<file path="src/rtl/bcd_pkg.sv">
// Shared types and constants for the serial BCD adder controller.
package bcd_pkg;

  localparam int unsigned DIGIT_W  = 4;
  localparam int unsigned BCD_MAX  = 9;
  localparam int unsigned BCD_CORR = 6;

  typedef enum logic [1:0] {
    StIdle,
    StRun,
    StDone
  } state_e;

endpackage

</file>
<file path="src/rtl/bcd_serial_adder_ctrl_if.sv">
// Host-side start/done handshake and operand/result bus of the serial BCD adder.
interface bcd_serial_adder_ctrl_if #(
    parameter int unsigned DIGITS = 4
) ();
    logic                  start;
    logic [4*DIGITS-1:0]   a;
    logic [4*DIGITS-1:0]   b;
    logic                  cin;
    logic                  ready;
    logic                  busy;
    logic                  done;
    logic [4*DIGITS-1:0]   s;
    logic                  cout;
    logic                  err;

    modport master (
        output start, a, b, cin,
        input  ready, busy, done, s, cout, err
    );

    modport slave (
        input  start, a, b, cin,
        output ready, busy, done, s, cout, err
    );
endinterface

</file>
<file path="src/rtl/bcd_digit_add.sv">
// Combinational single-digit BCD adder; invalid input digits still give a defined result.
module bcd_digit_add
    import bcd_pkg::*;
(
    input  logic [DIGIT_W-1:0] x,
    input  logic [DIGIT_W-1:0] y,
    input  logic               ci,
    output logic [DIGIT_W-1:0] d,
    output logic               co,
    output logic               bad
);
    logic [DIGIT_W:0] t;

    always_comb begin
        t   = {1'b0, x} + {1'b0, y} + {{DIGIT_W{1'b0}}, ci};
        d   = t[DIGIT_W-1:0];
        co  = 1'b0;
        if (t > (DIGIT_W+1)'(BCD_MAX)) begin
            // Decimal correction wraps mod 16, dropping the binary carry.
            d  = t[DIGIT_W-1:0] + DIGIT_W'(BCD_CORR);
            co = 1'b1;
        end
        bad = (x > DIGIT_W'(BCD_MAX)) | (y > DIGIT_W'(BCD_MAX));
    end
endmodule

</file>
<file path="src/rtl/bcd_serial_adder_ctrl.sv">
// Multi-digit BCD adder: one shared digit stage, LSD first, one digit per clock.
module bcd_serial_adder_ctrl
    import bcd_pkg::*;
#(
    parameter int unsigned DIGITS = 4
) (
    input  logic                    clk,
    input  logic                    rst,
    bcd_serial_adder_ctrl_if.slave  bus
);
    localparam int unsigned IDXW = (DIGITS > 1) ? $clog2(DIGITS) : 1;
    localparam int unsigned W    = DIGIT_W * DIGITS;

    state_e            state_q;
    logic [W-1:0]      a_q, b_q, s_q;
    logic [IDXW-1:0]   idx_q;
    logic              carry_q, cout_q, err_q;
    logic              ready_q, busy_q, done_q;

    logic [DIGIT_W-1:0] dig_x, dig_y, dig_d;
    logic               dig_co, dig_bad;

    assign dig_x = a_q[idx_q*DIGIT_W +: DIGIT_W];
    assign dig_y = b_q[idx_q*DIGIT_W +: DIGIT_W];

    bcd_digit_add u_digit (
        .x   (dig_x),
        .y   (dig_y),
        .ci  (carry_q),
        .d   (dig_d),
        .co  (dig_co),
        .bad (dig_bad)
    );

    always_ff @(posedge clk) begin
        if (rst) begin
            state_q <= StIdle;
            a_q     <= '0;
            b_q     <= '0;
            s_q     <= '0;
            idx_q   <= '0;
            carry_q <= 1'b0;
            cout_q  <= 1'b0;
            err_q   <= 1'b0;
            ready_q <= 1'b1;
            busy_q  <= 1'b0;
            done_q  <= 1'b0;
        end else begin
            unique case (state_q)
                StIdle: begin
                    if (bus.start) begin
                        a_q     <= bus.a;
                        b_q     <= bus.b;
                        carry_q <= bus.cin;
                        idx_q   <= '0;
                        s_q     <= '0;
                        cout_q  <= 1'b0;
                        err_q   <= 1'b0;
                        ready_q <= 1'b0;
                        busy_q  <= 1'b1;
                        state_q <= StRun;
                    end
                end
                StRun: begin
                    s_q[idx_q*DIGIT_W +: DIGIT_W] <= dig_d;
                    carry_q <= dig_co;
                    idx_q   <= idx_q + 1'b1;
                    err_q   <= err_q | dig_bad;
                    if (idx_q == IDXW'(DIGITS - 1)) begin
                        cout_q  <= dig_co;
                        busy_q  <= 1'b0;
                        done_q  <= 1'b1;
                        state_q <= StDone;
                    end
                end
                StDone: begin
                    done_q  <= 1'b0;
                    ready_q <= 1'b1;
                    state_q <= StIdle;
                end
                default: begin
                    busy_q  <= 1'b0;
                    done_q  <= 1'b0;
                    ready_q <= 1'b1;
                    state_q <= StIdle;
                end
            endcase
        end
    end

    assign bus.ready = ready_q;
    assign bus.busy  = busy_q;
    assign bus.done  = done_q;
    assign bus.s     = s_q;
    assign bus.cout  = cout_q;
    assign bus.err   = err_q;
endmodule

</file>
<file path="src/flat_wrapper.sv">
// flat-port wrapper written by rule: the top's interface ports become plain ports
module bcd_serial_adder_ctrl_flat import bcd_pkg::*;
#(
    parameter int unsigned DIGITS = 4
)
  (clk, rst, bus_start, bus_a, bus_b, bus_cin, bus_ready, bus_busy, bus_done, bus_s, bus_cout, bus_err);
  bcd_serial_adder_ctrl_if #(.DIGITS(DIGITS)) bus_i ();
  input  logic clk;
  input  logic rst;
  input wire logic [$bits(bus_i.start)-1:0] bus_start;
  input wire logic [$bits(bus_i.a)-1:0] bus_a;
  input wire logic [$bits(bus_i.b)-1:0] bus_b;
  input wire logic [$bits(bus_i.cin)-1:0] bus_cin;
  output wire logic [$bits(bus_i.ready)-1:0] bus_ready;
  output wire logic [$bits(bus_i.busy)-1:0] bus_busy;
  output wire logic [$bits(bus_i.done)-1:0] bus_done;
  output wire logic [$bits(bus_i.s)-1:0] bus_s;
  output wire logic [$bits(bus_i.cout)-1:0] bus_cout;
  output wire logic [$bits(bus_i.err)-1:0] bus_err;
  assign bus_i.start = bus_start;
  assign bus_i.a = bus_a;
  assign bus_i.b = bus_b;
  assign bus_i.cin = bus_cin;
  assign bus_ready = bus_i.ready;
  assign bus_busy = bus_i.busy;
  assign bus_done = bus_i.done;
  assign bus_s = bus_i.s;
  assign bus_cout = bus_i.cout;
  assign bus_err = bus_i.err;
  bcd_serial_adder_ctrl #(.DIGITS(DIGITS)) u_core (.clk(clk), .rst(rst), .bus(bus_i));
endmodule
</file>
<file path="config.mk">
export PLATFORM = ihp-sg13g2
export DESIGN_NAME = bcd_serial_adder_ctrl_flat
export DESIGN_NICKNAME = d
export VERILOG_FILES = /design/src/rtl/bcd_pkg.sv /design/src/rtl/bcd_serial_adder_ctrl_if.sv /design/src/rtl/bcd_digit_add.sv /design/src/rtl/bcd_serial_adder_ctrl.sv /design/src/flat_wrapper.sv
export SDC_FILE = /design/constraint.sdc
export NUM_CORES = 1
export LEC_CHECK = 0
export BUFFER_PORTS_ARGS = -buffer_cell sg13g2_buf_2
export CORE_MARGIN = 20
export CORE_UTILIZATION = 35
export DETAILED_ROUTE_END_ITERATION = 8
export MAX_ROUTING_LAYER = Metal4
export SETUP_SLACK_MARGIN = 0.3
export SLEW_MARGIN = 20
export SYNTH_ARGS = -nofsm -noshare
export SYNTH_HDL_FRONTEND = slang
export SYNTH_SLANG_ARGS = --single-unit
</file>
<file path="constraint.sdc">
create_clock -name clk -period 1.96 [get_ports clk]
set_input_delay 0.196 -clock clk [delete_from_list [all_inputs] [get_ports clk]]
set_output_delay 0.196 -clock clk [all_outputs]
set_load 0.01 [all_outputs]
</file>
==> results of run 1 <==
==> power by group through the flow <==
stage	Sequential [µW]	Combinational [µW]	Clock [µW]
final	1690	311	970
after global routing	1690	345	1040
after CTS	1690	288	995
after detailed placement	1700	281	0
after global placement	1700	277	0
after floorplan	1690	202	0
==> worst register-to-register path, stage by stage (launching register included) <==
cell,delay (ns)
dfrbpq_2,0.24
mux4_1,0.28
buf_2,0.11
a22oi_1,0.18
a21oi_2,0.12
buf_2,0.13
a21oi_1,0.08
or3_1,0.17
buf_1,0.11
a21oi_1,0.06
or3_1,0.13
==> worst paths after layout <==
kind | start | end | cells past startpoint
max | u_core.idx_q[0] | u_core.bus.s[6] | 10
min | bus_b[2] | u_core.b_q[2] | 3
max reg2reg | u_core.idx_q[0] | u_core.bus.s[6] | 10
min reg2reg | u_core.bus.cout | u_core.bus.cout | 2
==> area by class of cell <==
type	instances	area, µm²	share of cell area
repair buffers	115	991	0.130
clock inverters	6	32.7	0.00429
clock buffers	17	392	0.0515
tie cells	58	421	0.0553
inverters	10	54.4	0.00715
flip-flops and latches	58	2840	0.374
multi-input cells	277	2880	0.378
==> metrics by stage <==
step / hold slack [ns] / util / setup WS [ns] / total power (µW) / area (µm²)
after floorplan: 0.277 / - / 0.302 / 1900 / 6450
after global placement: 0.287 / 0.412 / 0.147 / 1980 / 6940
after detailed placement: 0.285 / 0.412 / 0.0537 / 1980 / 6940
after CTS: 0.0176 / 0.443 / 0.293 / 2970 / 7450
after global routing: 0.0169 / 0.452 / 0.143 / 3080 / 7610
final: 0.0340 / 0.452 / 0.226 / 2970 / 7610
==> sequential cells by signal, indices dropped and copies added, names as in the netlist <==
name / flops
u_core.b_q: 16
u_core.idx_q: 2
u_core.state_q: 2
u_core.bus.cout: 1
u_core.bus.done: 1
u_core.bus.ready: 1
u_core.carry_q: 1
u_core.a_q: 16
u_core.bus.err: 1
u_core.bus.busy: 1
u_core.bus.s: 16
==> metal layers <==
layer / vias to the layer above / GRT usage
Metal5: - / -
Metal4: 0 / 0.00315
Metal3: 74 / 0.0947
Metal2: 1353 / 0.144
Metal1: 1633 / -
==> synthesized netlist by cell type (all sizes together) (8+ instances only) <==
cell type  count  share of area
nor2          17          0.020
a21oi         57          0.087
or2           11          0.017
o21ai         14          0.021
dfrbpq        58           0.47
a221oi        10          0.024
nand2         83           0.10
buf           27          0.054
inv           10         0.0090
nand3         12          0.018
nor3           9          0.014
mux4           8          0.050
==> cells by family after synthesis <==
group | synth area share
flops | 0.471
buf+inv | 0.0634
xor+xnor | 0.0120
mux | 0.0688
simple gates | 0.237
other cells | 0.00120
compound gates | 0.147
==> what timing repair did <==
action,CTS,global route
hold endpoints to repair,0,0
resized for setup,9,11
setup buffers,7,12
hold buffers,0,0
pin swaps,6,14
setup endpoints to repair,12,12
==> flow_summary.html, run 1 <==
<table>
<tr><th>Metric</th><th>Value</th></tr>
<tr><th colspan="2">Status</th></tr>
<tr><td>Status</td><td>complete, but fails checks</td></tr>
<tr><td>Violations in the final reports</td><td>max-fanout violations</td></tr>
<tr><th colspan="2">Routing</th></tr>
<tr><td>Average wire length per cell after detail routing</td><td>23.0 µm</td></tr>
<tr><td>Via Count</td><td>3,060</td></tr>
<tr><td>Metal4 Wirelength</td><td>523 µm</td></tr>
<tr><td>Number of optimization iterations in the first detailed-route pass</td><td>4</td></tr>
<tr><td>Initial detailed-routing violation count</td><td>154</td></tr>
<tr><td>Metal3 Routed Length</td><td>5280 µm</td></tr>
<tr><td>Number of design rule violations left after detail routing</td><td>0</td></tr>
<tr><td>Wire length the detailed router placed on Metal2</td><td>6620 µm</td></tr>
<tr><td>Number of nets with antenna violations after routing</td><td>0</td></tr>
<tr><td>Top Layer Used</td><td>Metal4</td></tr>
<tr><td>DRT Wirelength</td><td>12,400 µm</td></tr>
<tr><td>Via density per instance</td><td>5.66</td></tr>
<tr><th colspan="2">STA</th></tr>
<tr><td>Share of the clock period used by the worst path</td><td>0.885</td></tr>
<tr><td>Setup repair after global routing missed its margin</td><td>true</td></tr>
<tr><td>Number of endpoints with negative hold slack in the final report</td><td>0</td></tr>
<tr><td>Setup TNS Final</td><td>0 ns</td></tr>
<tr><td>Final setup violating endpoints</td><td>0</td></tr>
<tr><td>Min cycle time layout</td><td>1.73 ns</td></tr>
<tr><td>Max-slew violations</td><td>0</td></tr>
<tr><td>Maximum achievable frequency</td><td>0.577 GHz</td></tr>
<tr><td>Transition at the pin with the smallest max-transition slack</td><td>0.261 ns</td></tr>
<tr><td>Clock Skew</td><td>0.00485 ns</td></tr>
<tr><td>Pins over their fanout limit</td><td>1</td></tr>
<tr><td>Relative slew slack</td><td>0.896</td></tr>
<tr><th colspan="2">Clock network</th></tr>
<tr><td>Number of buffers added by the clock tree synthesis step</td><td>17</td></tr>
<tr><td>Clock tree root driver cell</td><td>buf_4</td></tr>
<tr><td>H-tree levels</td><td>4</td></tr>
<tr><td>Number of clock sinks seen by CTS</td><td>58</td></tr>
<tr><td>TritonCTS clock tree</td><td>done</td></tr>
<tr><td>Clock latency on the worst-skew pair</td><td>0.33 ns</td></tr>
<tr><td>CTS clk-pin slew, worst paths</td><td>0.03 ns</td></tr>
<tr><td>Max Buffers Root-to-Sink</td><td>2</td></tr>
<tr><th colspan="2">GRT</th></tr>
<tr><td>Number of global-route vias before repair</td><td>3,179</td></tr>
<tr><td>Global-route wire length before repair</td><td>19,500 µm</td></tr>
<tr><td>Gr ovfl total</td><td>0</td></tr>
<tr><td>Pin count of the biggest net entering global routing</td><td>17</td></tr>
<tr><td>Gr usage total</td><td>0.0821</td></tr>
<tr><td>Number of antenna violations at the first check in global routing</td><td>0</td></tr>
<tr><th colspan="2">Pwr</th></tr>
<tr><td>Sw power</td><td>548 µW</td></tr>
<tr><td>Share of power burned in the clock network</td><td>0.327</td></tr>
<tr><td>Portion of total power attributed to sequential cells</td><td>0.568</td></tr>
<tr><td>Int Power</td><td>2420 µW</td></tr>
<tr><td>Worst voltage drop across the vdd grid</td><td>7.24 mV</td></tr>
<tr><td>Net Sw Frac</td><td>0.184</td></tr>
<tr><td>Cell area power density</td><td>390 nW/µm²</td></tr>
<tr><td>Leakage Power</td><td>0.604 µW</td></tr>
<tr><td>Combinational group share of total power</td><td>0.105</td></tr>
<tr><th colspan="2">Critical path</th></tr>
<tr><td>Kind of cell adding the most delay to the critical path</td><td>compound AO/OA/AOI/OAI gates</td></tr>
<tr><td>Ordered cell list for the critical path</td><td>mux4_1, buf_2, a22oi_1, a21oi_2, buf_2, a21oi_1, or3_1, buf_1, a21oi_1, or3_1</td></tr>
<tr><td>Required time at the worst-slack endpoint</td><td>2.17 ns</td></tr>
<tr><td>Crit path buffers/inverters</td><td>3</td></tr>
<tr><td>Critical path endpoint category</td><td>register</td></tr>
<tr><td>Startpoint type of the worst setup path</td><td>register</td></tr>
<tr><td>CP max FO</td><td>7</td></tr>
<tr><td>Slowest library cell on the worst path</td><td>mux4_1</td></tr>
<tr><td>Flop-to-flop setup slack</td><td>0.23 ns</td></tr>
<tr><td>CP Class</td><td>reg2reg</td></tr>
<tr><td>Arrival time worst endpoint</td><td>1.95 ns</td></tr>
<tr><td>Delay of the slowest cell on the worst path</td><td>0.27 ns</td></tr>
<tr><th colspan="2">Synth</th></tr>
<tr><td>Post-synth design cell area</td><td>6040 µm²</td></tr>
<tr><td>Top FF cell, synth</td><td>dfrbpq_1</td></tr>
<tr><td>Sequential cell area fraction in the yosys report</td><td>0.471</td></tr>
<tr><td>Synth cell types</td><td>35</td></tr>
<tr><td>Synthesized area divided by synthesized cell count</td><td>16.2 µm²</td></tr>
<tr><td>Number of synthesized register bits</td><td>58</td></tr>
<tr><td>Syn Inst Count</td><td>373</td></tr>
<tr><td>Warning count from the yosys run</td><td>1</td></tr>
<tr><th colspan="2">Floorplan</th></tr>
<tr><td>Core region area</td><td>16,800 µm²</td></tr>
<tr><td>Height of the chip</td><td>171 µm</td></tr>
<tr><td>Total die area</td><td>29,400 µm²</td></tr>
<tr><td>Count of standard-cell rows</td><td>34</td></tr>
<tr><td>Floorplan die width</td><td>171 µm</td></tr>
<tr><td>Well tap count</td><td>0</td></tr>
<tr><td>Starting Density</td><td>0.358</td></tr>
<tr><td>Number of primary I/O pins</td><td>57</td></tr>
<tr><th colspan="2">Run</th></tr>
<tr><td>Max-capacitance violation count</td><td>0</td></tr>
<tr><th colspan="2">Cells and area</th></tr>
<tr><td>Fin nets</td><td>573</td></tr>
<tr><td>Filler cell count in the final layout</td><td>1,054</td></tr>
<tr><td>Antenna cells</td><td>0</td></tr>
<tr><td>Commonest non-fill, non-tap cells in the layout</td><td>80 x nand2_1, 60 x buf_2, 58 x tiehi</td></tr>
<tr><td>Share of layout cells above drive strength 1</td><td>0.183</td></tr>
<tr><td>Leading cell type in the layout, fill and taps excluded</td><td>nand2_1</td></tr>
<tr><td>Synth-to-Final Area Change</td><td>26.1%</td></tr>
<tr><td>Non-filler cells in the finished layout</td><td>541</td></tr>
<tr><th colspan="2">Placement</th></tr>
<tr><td>Number of input and output port buffers inserted</td><td>56</td></tr>
<tr><td>Global placement routability congestion</td><td>0.628</td></tr>
<tr><td>Post-placement cell count</td><td>499</td></tr>
<tr><td>Hpwl dp</td><td>9520 µm</td></tr>
<tr><th colspan="2">Worst hold path</th></tr>
<tr><td>Worst hold-check path type</td><td>in2reg</td></tr>
</table>
Note: power is estimated with default switching activity, not from simulation.
==> inputs of run 2 (changes only) <==
ABC_AREA = 1   (was not set)
==> run 2 against run 1 <==
  * The run still ends with max-fanout violations unresolved
  * Global-route usage shrank 0.44 points
  * Worst hold slack lost 0.014 ns
  * Design area shrank 7.2%
  * Utilization grew 3.9 points
  * Critical path depth grew 4
  * Clock power is essentially flat
  * Combinational power grew 27%
  * Wire length shrank 15%
  * Sequential power is essentially flat
  * Sequential cell count is the same
  * Fmax grew 4.5%
==> flow_summary.html, run 2 <==
<table>
<tr><th>Metric</th><th>Value</th></tr>
<tr><th colspan="2">Status</th></tr>
<tr><td>Status</td><td>complete, but fails checks</td></tr>
<tr><td>Violations in the final reports</td><td>max-fanout violations</td></tr>
<tr><th colspan="2">Routing</th></tr>
<tr><td>Initial detailed-routing violation count</td><td>129</td></tr>
<tr><td>Via density per instance</td><td>5.03</td></tr>
<tr><td>Average wire length per cell after detail routing</td><td>20.1 µm</td></tr>
<tr><td>Number of design rule violations left after detail routing</td><td>0</td></tr>
<tr><td>DRT Wirelength</td><td>10,600 µm</td></tr>
<tr><td>Number of nets with antenna violations after routing</td><td>0</td></tr>
<tr><td>Via Count</td><td>2,641</td></tr>
<tr><td>Number of optimization iterations in the first detailed-route pass</td><td>4</td></tr>
<tr><th colspan="2">Floorplan</th></tr>
<tr><td>Total die area</td><td>26,700 µm²</td></tr>
<tr><td>Height of the chip</td><td>163 µm</td></tr>
<tr><td>Well tap count</td><td>0</td></tr>
<tr><td>Core region area</td><td>14,400 µm²</td></tr>
<tr><td>Count of standard-cell rows</td><td>31</td></tr>
<tr><td>Starting Density</td><td>0.370</td></tr>
<tr><td>Floorplan die width</td><td>163 µm</td></tr>
<tr><td>Number of primary I/O pins</td><td>57</td></tr>
<tr><th colspan="2">Synth</th></tr>
<tr><td>Post-synth design cell area</td><td>5320 µm²</td></tr>
<tr><td>Synth cell types</td><td>23</td></tr>
<tr><td>Warning count from the yosys run</td><td>1</td></tr>
<tr><td>Top cells by area in the synthesized netlist</td><td>dfrbpq_1 53%, a21oi_1 9.7%, nand2_1 7.9%</td></tr>
<tr><td>Sequential cell area fraction in the yosys report</td><td>0.534</td></tr>
<tr><td>Number of synthesized register bits</td><td>58</td></tr>
<tr><td>Post-synth top cells</td><td>58 x dfrbpq_1, 58 x nand2_1, 57 x a21oi_1, 47 x inv_1, 40 x o21ai_1</td></tr>
<tr><td>Syn Inst Count</td><td>357</td></tr>
<tr><td>Top FF cell, synth</td><td>dfrbpq_1</td></tr>
<tr><td>Cell accounting for the most synthesized area</td><td>dfrbpq_1</td></tr>
<tr><td>Synth top area share</td><td>0.534</td></tr>
<tr><td>Synthesized area divided by synthesized cell count</td><td>14.9 µm²</td></tr>
<tr><th colspan="2">Pwr</th></tr>
<tr><td>Cell area power density</td><td>437 nW/µm²</td></tr>
<tr><td>Leakage Power</td><td>0.491 µW</td></tr>
<tr><td>Worst voltage drop across the vdd grid</td><td>7.31 mV</td></tr>
<tr><th colspan="2">Clock network</th></tr>
<tr><td>Clock latency on the worst-skew pair</td><td>0.33 ns</td></tr>
<tr><td>Number of clock sinks seen by CTS</td><td>58</td></tr>
<tr><td>CTS Hold Bufs</td><td>0</td></tr>
<tr><td>H-tree levels</td><td>4</td></tr>
<tr><td>Number of buffers added by the clock tree synthesis step</td><td>17</td></tr>
<tr><td>CTS clk-pin slew, worst paths</td><td>0.03 ns</td></tr>
<tr><td>TritonCTS clock tree</td><td>done</td></tr>
<tr><td>Max Buffers Root-to-Sink</td><td>2</td></tr>
<tr><td>Clock tree root driver cell</td><td>buf_4</td></tr>
<tr><th colspan="2">Critical path</th></tr>
<tr><td>Critical path endpoint category</td><td>register</td></tr>
<tr><td>Required time at the worst-slack endpoint</td><td>2.16 ns</td></tr>
<tr><td>Startpoint type of the worst setup path</td><td>register</td></tr>
<tr><td>CP Class</td><td>reg2reg</td></tr>
<tr><td>CP max FO</td><td>7</td></tr>
<tr><td>Arrival time worst endpoint</td><td>1.86 ns</td></tr>
<tr><td>Flop-to-flop setup slack</td><td>0.30 ns</td></tr>
<tr><th colspan="2">Cells and area</th></tr>
<tr><td>Synth-to-Final Area Change</td><td>32.8%</td></tr>
<tr><td>Commonest non-fill, non-tap cells in the layout</td><td>60 x buf_2, 58 x tiehi, 56 x dfrbpq_1</td></tr>
<tr><td>Filler cell count in the final layout</td><td>882</td></tr>
<tr><td>Share of layout cells above drive strength 1</td><td>0.267</td></tr>
<tr><td>Fin nets</td><td>557</td></tr>
<tr><td>Leading cell type in the layout, fill and taps excluded</td><td>buf_2</td></tr>
<tr><td>Antenna cells</td><td>0</td></tr>
<tr><td>Share of the core filled with cells</td><td>0.491</td></tr>
<tr><th colspan="2">STA</th></tr>
<tr><td>Pins over their fanout limit</td><td>1</td></tr>
<tr><td>Number of endpoints with negative hold slack in the final report</td><td>0</td></tr>
<tr><td>Clock Skew</td><td>0.00305 ns</td></tr>
<tr><td>Share of the clock period used by the worst path</td><td>0.847</td></tr>
<tr><td>Maximum achievable frequency</td><td>0.603 GHz</td></tr>
<tr><td>Final setup violating endpoints</td><td>0</td></tr>
<tr><td>Setup repair after global routing missed its margin</td><td>true</td></tr>
<tr><td>Min cycle time layout</td><td>1.66 ns</td></tr>
<tr><td>Min Hold Slack</td><td>0.0201 ns</td></tr>
<tr><td>Setup TNS Final</td><td>0 ns</td></tr>
<tr><td>Relative slew slack</td><td>0.899</td></tr>
<tr><td>Transition at the pin with the smallest max-transition slack</td><td>0.253 ns</td></tr>
<tr><td>Max-slew violations</td><td>0</td></tr>
<tr><th colspan="2">Worst hold path</th></tr>
<tr><td>Worst hold-check path type</td><td>in2reg</td></tr>
<tr><th colspan="2">Placement</th></tr>
<tr><td>Number of input and output port buffers inserted</td><td>56</td></tr>
<tr><td>Hpwl dp</td><td>8240 µm</td></tr>
<tr><td>Global placement routability congestion</td><td>0.638</td></tr>
<tr><th colspan="2">GRT</th></tr>
<tr><td>Gr ovfl total</td><td>0</td></tr>
<tr><td>Global-route wire length before repair</td><td>16,700 µm</td></tr>
<tr><td>Pin count of the biggest net entering global routing</td><td>17</td></tr>
<tr><td>Number of global-route vias before repair</td><td>2,791</td></tr>
<tr><td>Gr usage total</td><td>0.0776</td></tr>
<tr><td>Number of antenna violations at the first check in global routing</td><td>0</td></tr>
<tr><th colspan="2">Run</th></tr>
<tr><td>Max-capacitance violation count</td><td>0</td></tr>
</table>
[run 2: cell types whose count changed in the layout (fill, tap and decap cells not counted), sizes merged, moves of 5 or more]
| cell | change |
|---|---|
| nor3 | -8 |
| o21ai | +26 |
| inv | +41 |
| or3 | -5 |
| buf | -13 |
| mux2 | -6 |
| or2 | -10 |
| mux4 | -8 |
| nor2b | +6 |
| a22oi | +6 |
| a221oi | -10 |
| nor2 | +6 |
| nand2 | -13 |
[run 2: routing by layer]
layer   global-route usage  vias to the layer above  wire, µm
Metal1                   -                     1480         -
Metal2               0.137                     1124      5750
Metal4                   0                        0       190
Metal3              0.0914                       37      4640
Metal5                   -                        -         0
[run 2: kinds of logic after synthesis]
group                     count (synthesis)  share of synthesized area
AOI/OAI and AO/OA                       109                      0.191
xor gates and xnor gates                  5                     0.0136
buffers and inverters                    65                     0.0771
DFF                                      58                      0.534
other                                     1                    0.00136
and+or+nand+nor                         119                      0.183
[run 2: timing repair]
item | CTS | global route
setup buffers | 17 | 6
gates resized for setup | 22 | 24
gates cloned | 0 | 0
pin swaps | 16 | 15
hold endpoints to repair | 0 | 0
setup endpoints to repair | 14 | 14
[run 2: path summary, 6_finish.rpt]
kind / startpoint / end / depth (start not counted)
max: u_core.idx_q[0] / u_core.bus.s[9] / 14
min: rst / u_core.state_q[0] / 2
max reg2reg: u_core.idx_q[0] / u_core.bus.s[9] / 14
min reg2reg: u_core.b_q[13] / u_core.b_q[13] / 2
[run 2: area by class of cell]
type	count	area [µm²]	area share
inverters	51	294	0.0416
clock inverters	6	32.7	0.00462
tie cells	58	421	0.0596
multi-input cells	233	2180	0.309
repair buffers	102	898	0.127
flip-flops and latches	58	2840	0.403
clock buffers	17	392	0.0555
[run 2: critical path, stage by stage (launching register included)]
cell and delay (ns):
dfrbpq_2 0.23, nor2_2 0.10, buf_8 0.10, buf_2 0.08, a22oi_1 0.06, and2_2 0.12, or2_1 0.13, nand2_2 0.05
nand2_2 0.05, o21ai_1 0.15, inv_2 0.07, nand2_2 0.04, xnor2_1 0.17, nand2_1 0.11, a21oi_2 0.07
[run 2: power by group]
part / internal [µW] / switching (µW)
Clock: 622 / 345
Sequential: 1690 / 31.1
Combinational: 161 / 235
Total: 2480 / 612
[run 2: metrics by stage]
stage / std cells / total power [µW] / setup WS [ns] / area, µm²
finish: 525 / 3090 / 0.300 / 7070
CTS: 519 / 3080 / 0.305 / 6940
global placement: 479 / 2060 / 0.205 / 6290
global route: 525 / 3210 / 0.167 / 7070
floorplan: 414 / 1960 / 0.469 / 5740
detailed placement: 479 / 2070 / 0.121 / 6290
==> inputs of run 3 (changes only) <==
ABC_AREA = 0   (was 1)
clock period = 1.6 ns   (was 1.96 ns; I/O delays follow)
==> run 3 against run 2 <==
  * The flow finishes with violations (max-fanout violations, negative setup slack)
  * Total power grew 23%
  * Clock power is 32% higher
  * First-iteration DRC count fell by 0.78%
  * Combinational power increased by 16%
  * Register-to-register slack got worse by 0.49 ns
==> flow_summary.html, run 3 (synthesis results as in run 1) <==
<table>
<tr><th>Metric</th><th>Value</th></tr>
<tr><th colspan="2">Cells and area</th></tr>
<tr><td>Commonest non-fill, non-tap cells in the layout</td><td>91 x buf_1, 81 x nand2_1, 72 x buf_2</td></tr>
<tr><td>Share of layout cells above drive strength 1</td><td>0.174</td></tr>
<tr><td>Synth-to-Final Area Change</td><td>40.2%</td></tr>
<tr><td>Filler cell count in the final layout</td><td>995</td></tr>
<tr><td>Antenna cells</td><td>0</td></tr>
<tr><td>Share of the core filled with cells</td><td>0.502</td></tr>
<tr><td>Leading cell type in the layout, fill and taps excluded</td><td>buf_1</td></tr>
<tr><td>Multi-input combinational cell area</td><td>2860 µm²</td></tr>
<tr><td>Fin nets</td><td>645</td></tr>
<tr><td>Footprint of the flip-flops and latches</td><td>2840 µm²</td></tr>
<tr><th colspan="2">Floorplan</th></tr>
<tr><td>Height of the chip</td><td>171 µm</td></tr>
<tr><td>Starting Density</td><td>0.358</td></tr>
<tr><td>Core region area</td><td>16,800 µm²</td></tr>
<tr><td>Number of primary I/O pins</td><td>57</td></tr>
<tr><td>Well tap count</td><td>0</td></tr>
<tr><td>Total die area</td><td>29,400 µm²</td></tr>
<tr><td>Count of standard-cell rows</td><td>34</td></tr>
<tr><td>Floorplan die width</td><td>171 µm</td></tr>
<tr><th colspan="2">GRT</th></tr>
<tr><td>Metal2 track demand over resource in global routing</td><td>0.171</td></tr>
<tr><td>Global-route wire length before repair</td><td>20,900 µm</td></tr>
<tr><td>Metal4 Track Usage GR</td><td>0.00142</td></tr>
<tr><td>Gr ovfl total</td><td>0</td></tr>
<tr><td>Global Route Metal3 Usage</td><td>0.0915</td></tr>
<tr><td>Number of antenna violations at the first check in global routing</td><td>0</td></tr>
<tr><td>Pin count of the biggest net entering global routing</td><td>17</td></tr>
<tr><td>Number of global-route vias before repair</td><td>3,354</td></tr>
<tr><td>Gr usage total</td><td>0.0883</td></tr>
<tr><td>Layer with the highest usage after global routing</td><td>Metal2</td></tr>
<tr><th colspan="2">Placement</th></tr>
<tr><td>Hpwl dp</td><td>9930 µm</td></tr>
<tr><td>Number of input and output port buffers inserted</td><td>56</td></tr>
<tr><td>Pre-CTS WS</td><td>-0.126 ns</td></tr>
<tr><td>Global placement routability congestion</td><td>0.660</td></tr>
<tr><th colspan="2">STA</th></tr>
<tr><td>Relative slew slack</td><td>0.914</td></tr>
<tr><td>Maximum achievable frequency</td><td>0.558 GHz</td></tr>
<tr><td>Min cycle time layout</td><td>1.79 ns</td></tr>
<tr><td>Share of the clock period used by the worst path</td><td>1.12</td></tr>
<tr><td>Setup repair after global routing missed its margin</td><td>true</td></tr>
<tr><td>Number of endpoints with negative hold slack in the final report</td><td>0</td></tr>
<tr><td>Final setup violating endpoints</td><td>12</td></tr>
<tr><td>Max-slew violations</td><td>0</td></tr>
<tr><td>Final WS setup</td><td>-0.193 ns</td></tr>
<tr><td>Clock Skew</td><td>0.00481 ns</td></tr>
<tr><td>Pins over their fanout limit</td><td>1</td></tr>
<tr><td>Transition at the pin with the smallest max-transition slack</td><td>0.215 ns</td></tr>
<tr><th colspan="2">Clock network</th></tr>
<tr><td>Number of clock sinks seen by CTS</td><td>58</td></tr>
<tr><td>TritonCTS clock tree</td><td>done</td></tr>
<tr><td>CTS clk-pin slew, worst paths</td><td>0.03 ns</td></tr>
<tr><td>H-tree levels</td><td>4</td></tr>
<tr><td>Clock latency on the worst-skew pair</td><td>0.33 ns</td></tr>
<tr><td>Number of buffers added by the clock tree synthesis step</td><td>17</td></tr>
<tr><td>Clock tree root driver cell</td><td>buf_4</td></tr>
<tr><td>Max Buffers Root-to-Sink</td><td>2</td></tr>
<tr><th colspan="2">Routing</th></tr>
<tr><td>Initial detailed-routing violation count</td><td>128</td></tr>
<tr><td>Number of nets with antenna violations after routing</td><td>0</td></tr>
<tr><td>Via density per instance</td><td>5.38</td></tr>
<tr><td>Average wire length per cell after detail routing</td><td>21.5 µm</td></tr>
<tr><td>Number of design rule violations left after detail routing</td><td>0</td></tr>
<tr><td>Number of optimization iterations in the first detailed-route pass</td><td>4</td></tr>
<tr><td>Wire length the detailed router placed on Metal2</td><td>7420 µm</td></tr>
<tr><td>Metal4 Wirelength</td><td>687 µm</td></tr>
<tr><td>Metal3 Routed Length</td><td>5250 µm</td></tr>
<tr><td>Via Count</td><td>3,345</td></tr>
<tr><td>DRT Wirelength</td><td>13,400 µm</td></tr>
<tr><th colspan="2">Critical path</th></tr>
<tr><td>Critical path endpoint category</td><td>register</td></tr>
<tr><td>Arrival time worst endpoint</td><td>2.01 ns</td></tr>
<tr><td>Required time at the worst-slack endpoint</td><td>1.82 ns</td></tr>
<tr><td>Startpoint type of the worst setup path</td><td>register</td></tr>
<tr><td>Flop-to-flop setup slack</td><td>-0.19 ns</td></tr>
<tr><td>CP Class</td><td>reg2reg</td></tr>
<tr><td>CP max FO</td><td>6</td></tr>
<tr><th colspan="2">Status</th></tr>
<tr><td>Status</td><td>complete, but fails checks</td></tr>
<tr><td>Violations in the final reports</td><td>max-fanout violations, negative setup slack</td></tr>
<tr><th colspan="2">Pwr</th></tr>
<tr><td>Leakage Power</td><td>0.568 µW</td></tr>
<tr><td>Cell area power density</td><td>450 nW/µm²</td></tr>
<tr><td>Total power</td><td>3810 µW</td></tr>
<tr><td>Worst voltage drop across the vdd grid</td><td>5.85 mV</td></tr>
<tr><th colspan="2">Run</th></tr>
<tr><td>Max-capacitance violation count</td><td>0</td></tr>
<tr><th colspan="2">Worst hold path</th></tr>
<tr><td>Worst hold-check path type</td><td>in2reg</td></tr>
</table>
==> run 3: cell types whose count changed in the layout (fill, tap and decap cells not counted), moves of 12 or more <==
cell,change
buf_1,+52
dlygate4sd3_1,+30
nand2_2,-29
buf_2,+12
inv_1,-34
nand2_1,+42
o21ai_1,-26
==> run 3: cell type report <==
cell class | count | share of cell area
sequential | 58 | 0.336
multi-input combinational | 277 | 0.338
clock inverter | 6 | 0.00386
timing repair buffer | 187 | 0.212
clock buffer | 26 | 0.0540
inverter | 10 | 0.00643
tie | 58 | 0.0498
==> run 3: per-layer routing <==
layer	part of all wire	vias up
Metal2	0.56	1457
Metal5	0	-
Metal4	0.051	0
Metal3	0.39	102
Metal1	-	1786
==> run 3: critical path: stages (launching register included) <==
cell and delay (ns):
dfrbpq_2 0.23, buf_1 0.10, buf_1 0.07, buf_2 0.09, mux4_1 0.25, or2_1 0.14
and4_1 0.11, nor2_2 0.08, buf_2 0.10, nand3_1 0.13, buf_1 0.11, a221oi_1 0.16
or3_1 0.11
==> run 3: power by group <==
part	switching, µW	internal, µW
clock network	457	826
registers	26.4	2040
logic	237	222
total	719	3090
==> run 3: path summary, 6_finish.rpt <==
path,start,to,cells past startpoint
setup / recovery,u_core.idx_q[1],u_core.bus.s[14],12
hold / removal,bus_b[9],u_core.b_q[9],3
hold reg to reg,u_core.a_q[12],u_core.a_q[12],2
setup reg to reg,u_core.idx_q[1],u_core.bus.s[14],12
==> run 3: stage by stage <==
stage	cell area [µm²]	setup TNS (ns)	instances	hold slack, ns
2_1_floorplan	6460	-0.105	430	0.266
3_3_place_gp	7230	-0.787	539	0.280
3_5_place_dp	7230	-1.24	539	0.291
4_1_cts	8310	-0.879	613	0.000126
5_1_grt	8460	-3.12	622	0.0126
6_report	8460	-1.67	622	0.0155
==> run 3: timing repair <==
| action | 4_1_cts | 5_1_grt |
|---|---|---|
| setup endpoints to repair | 24 | 46 |
| hold buffers | 24 | 6 |
| hold endpoints to repair | 24 | 6 |
| gates resized for setup | 15 | 8 |
| pin swaps | 29 | 10 |
| setup buffers | 18 | 3 |
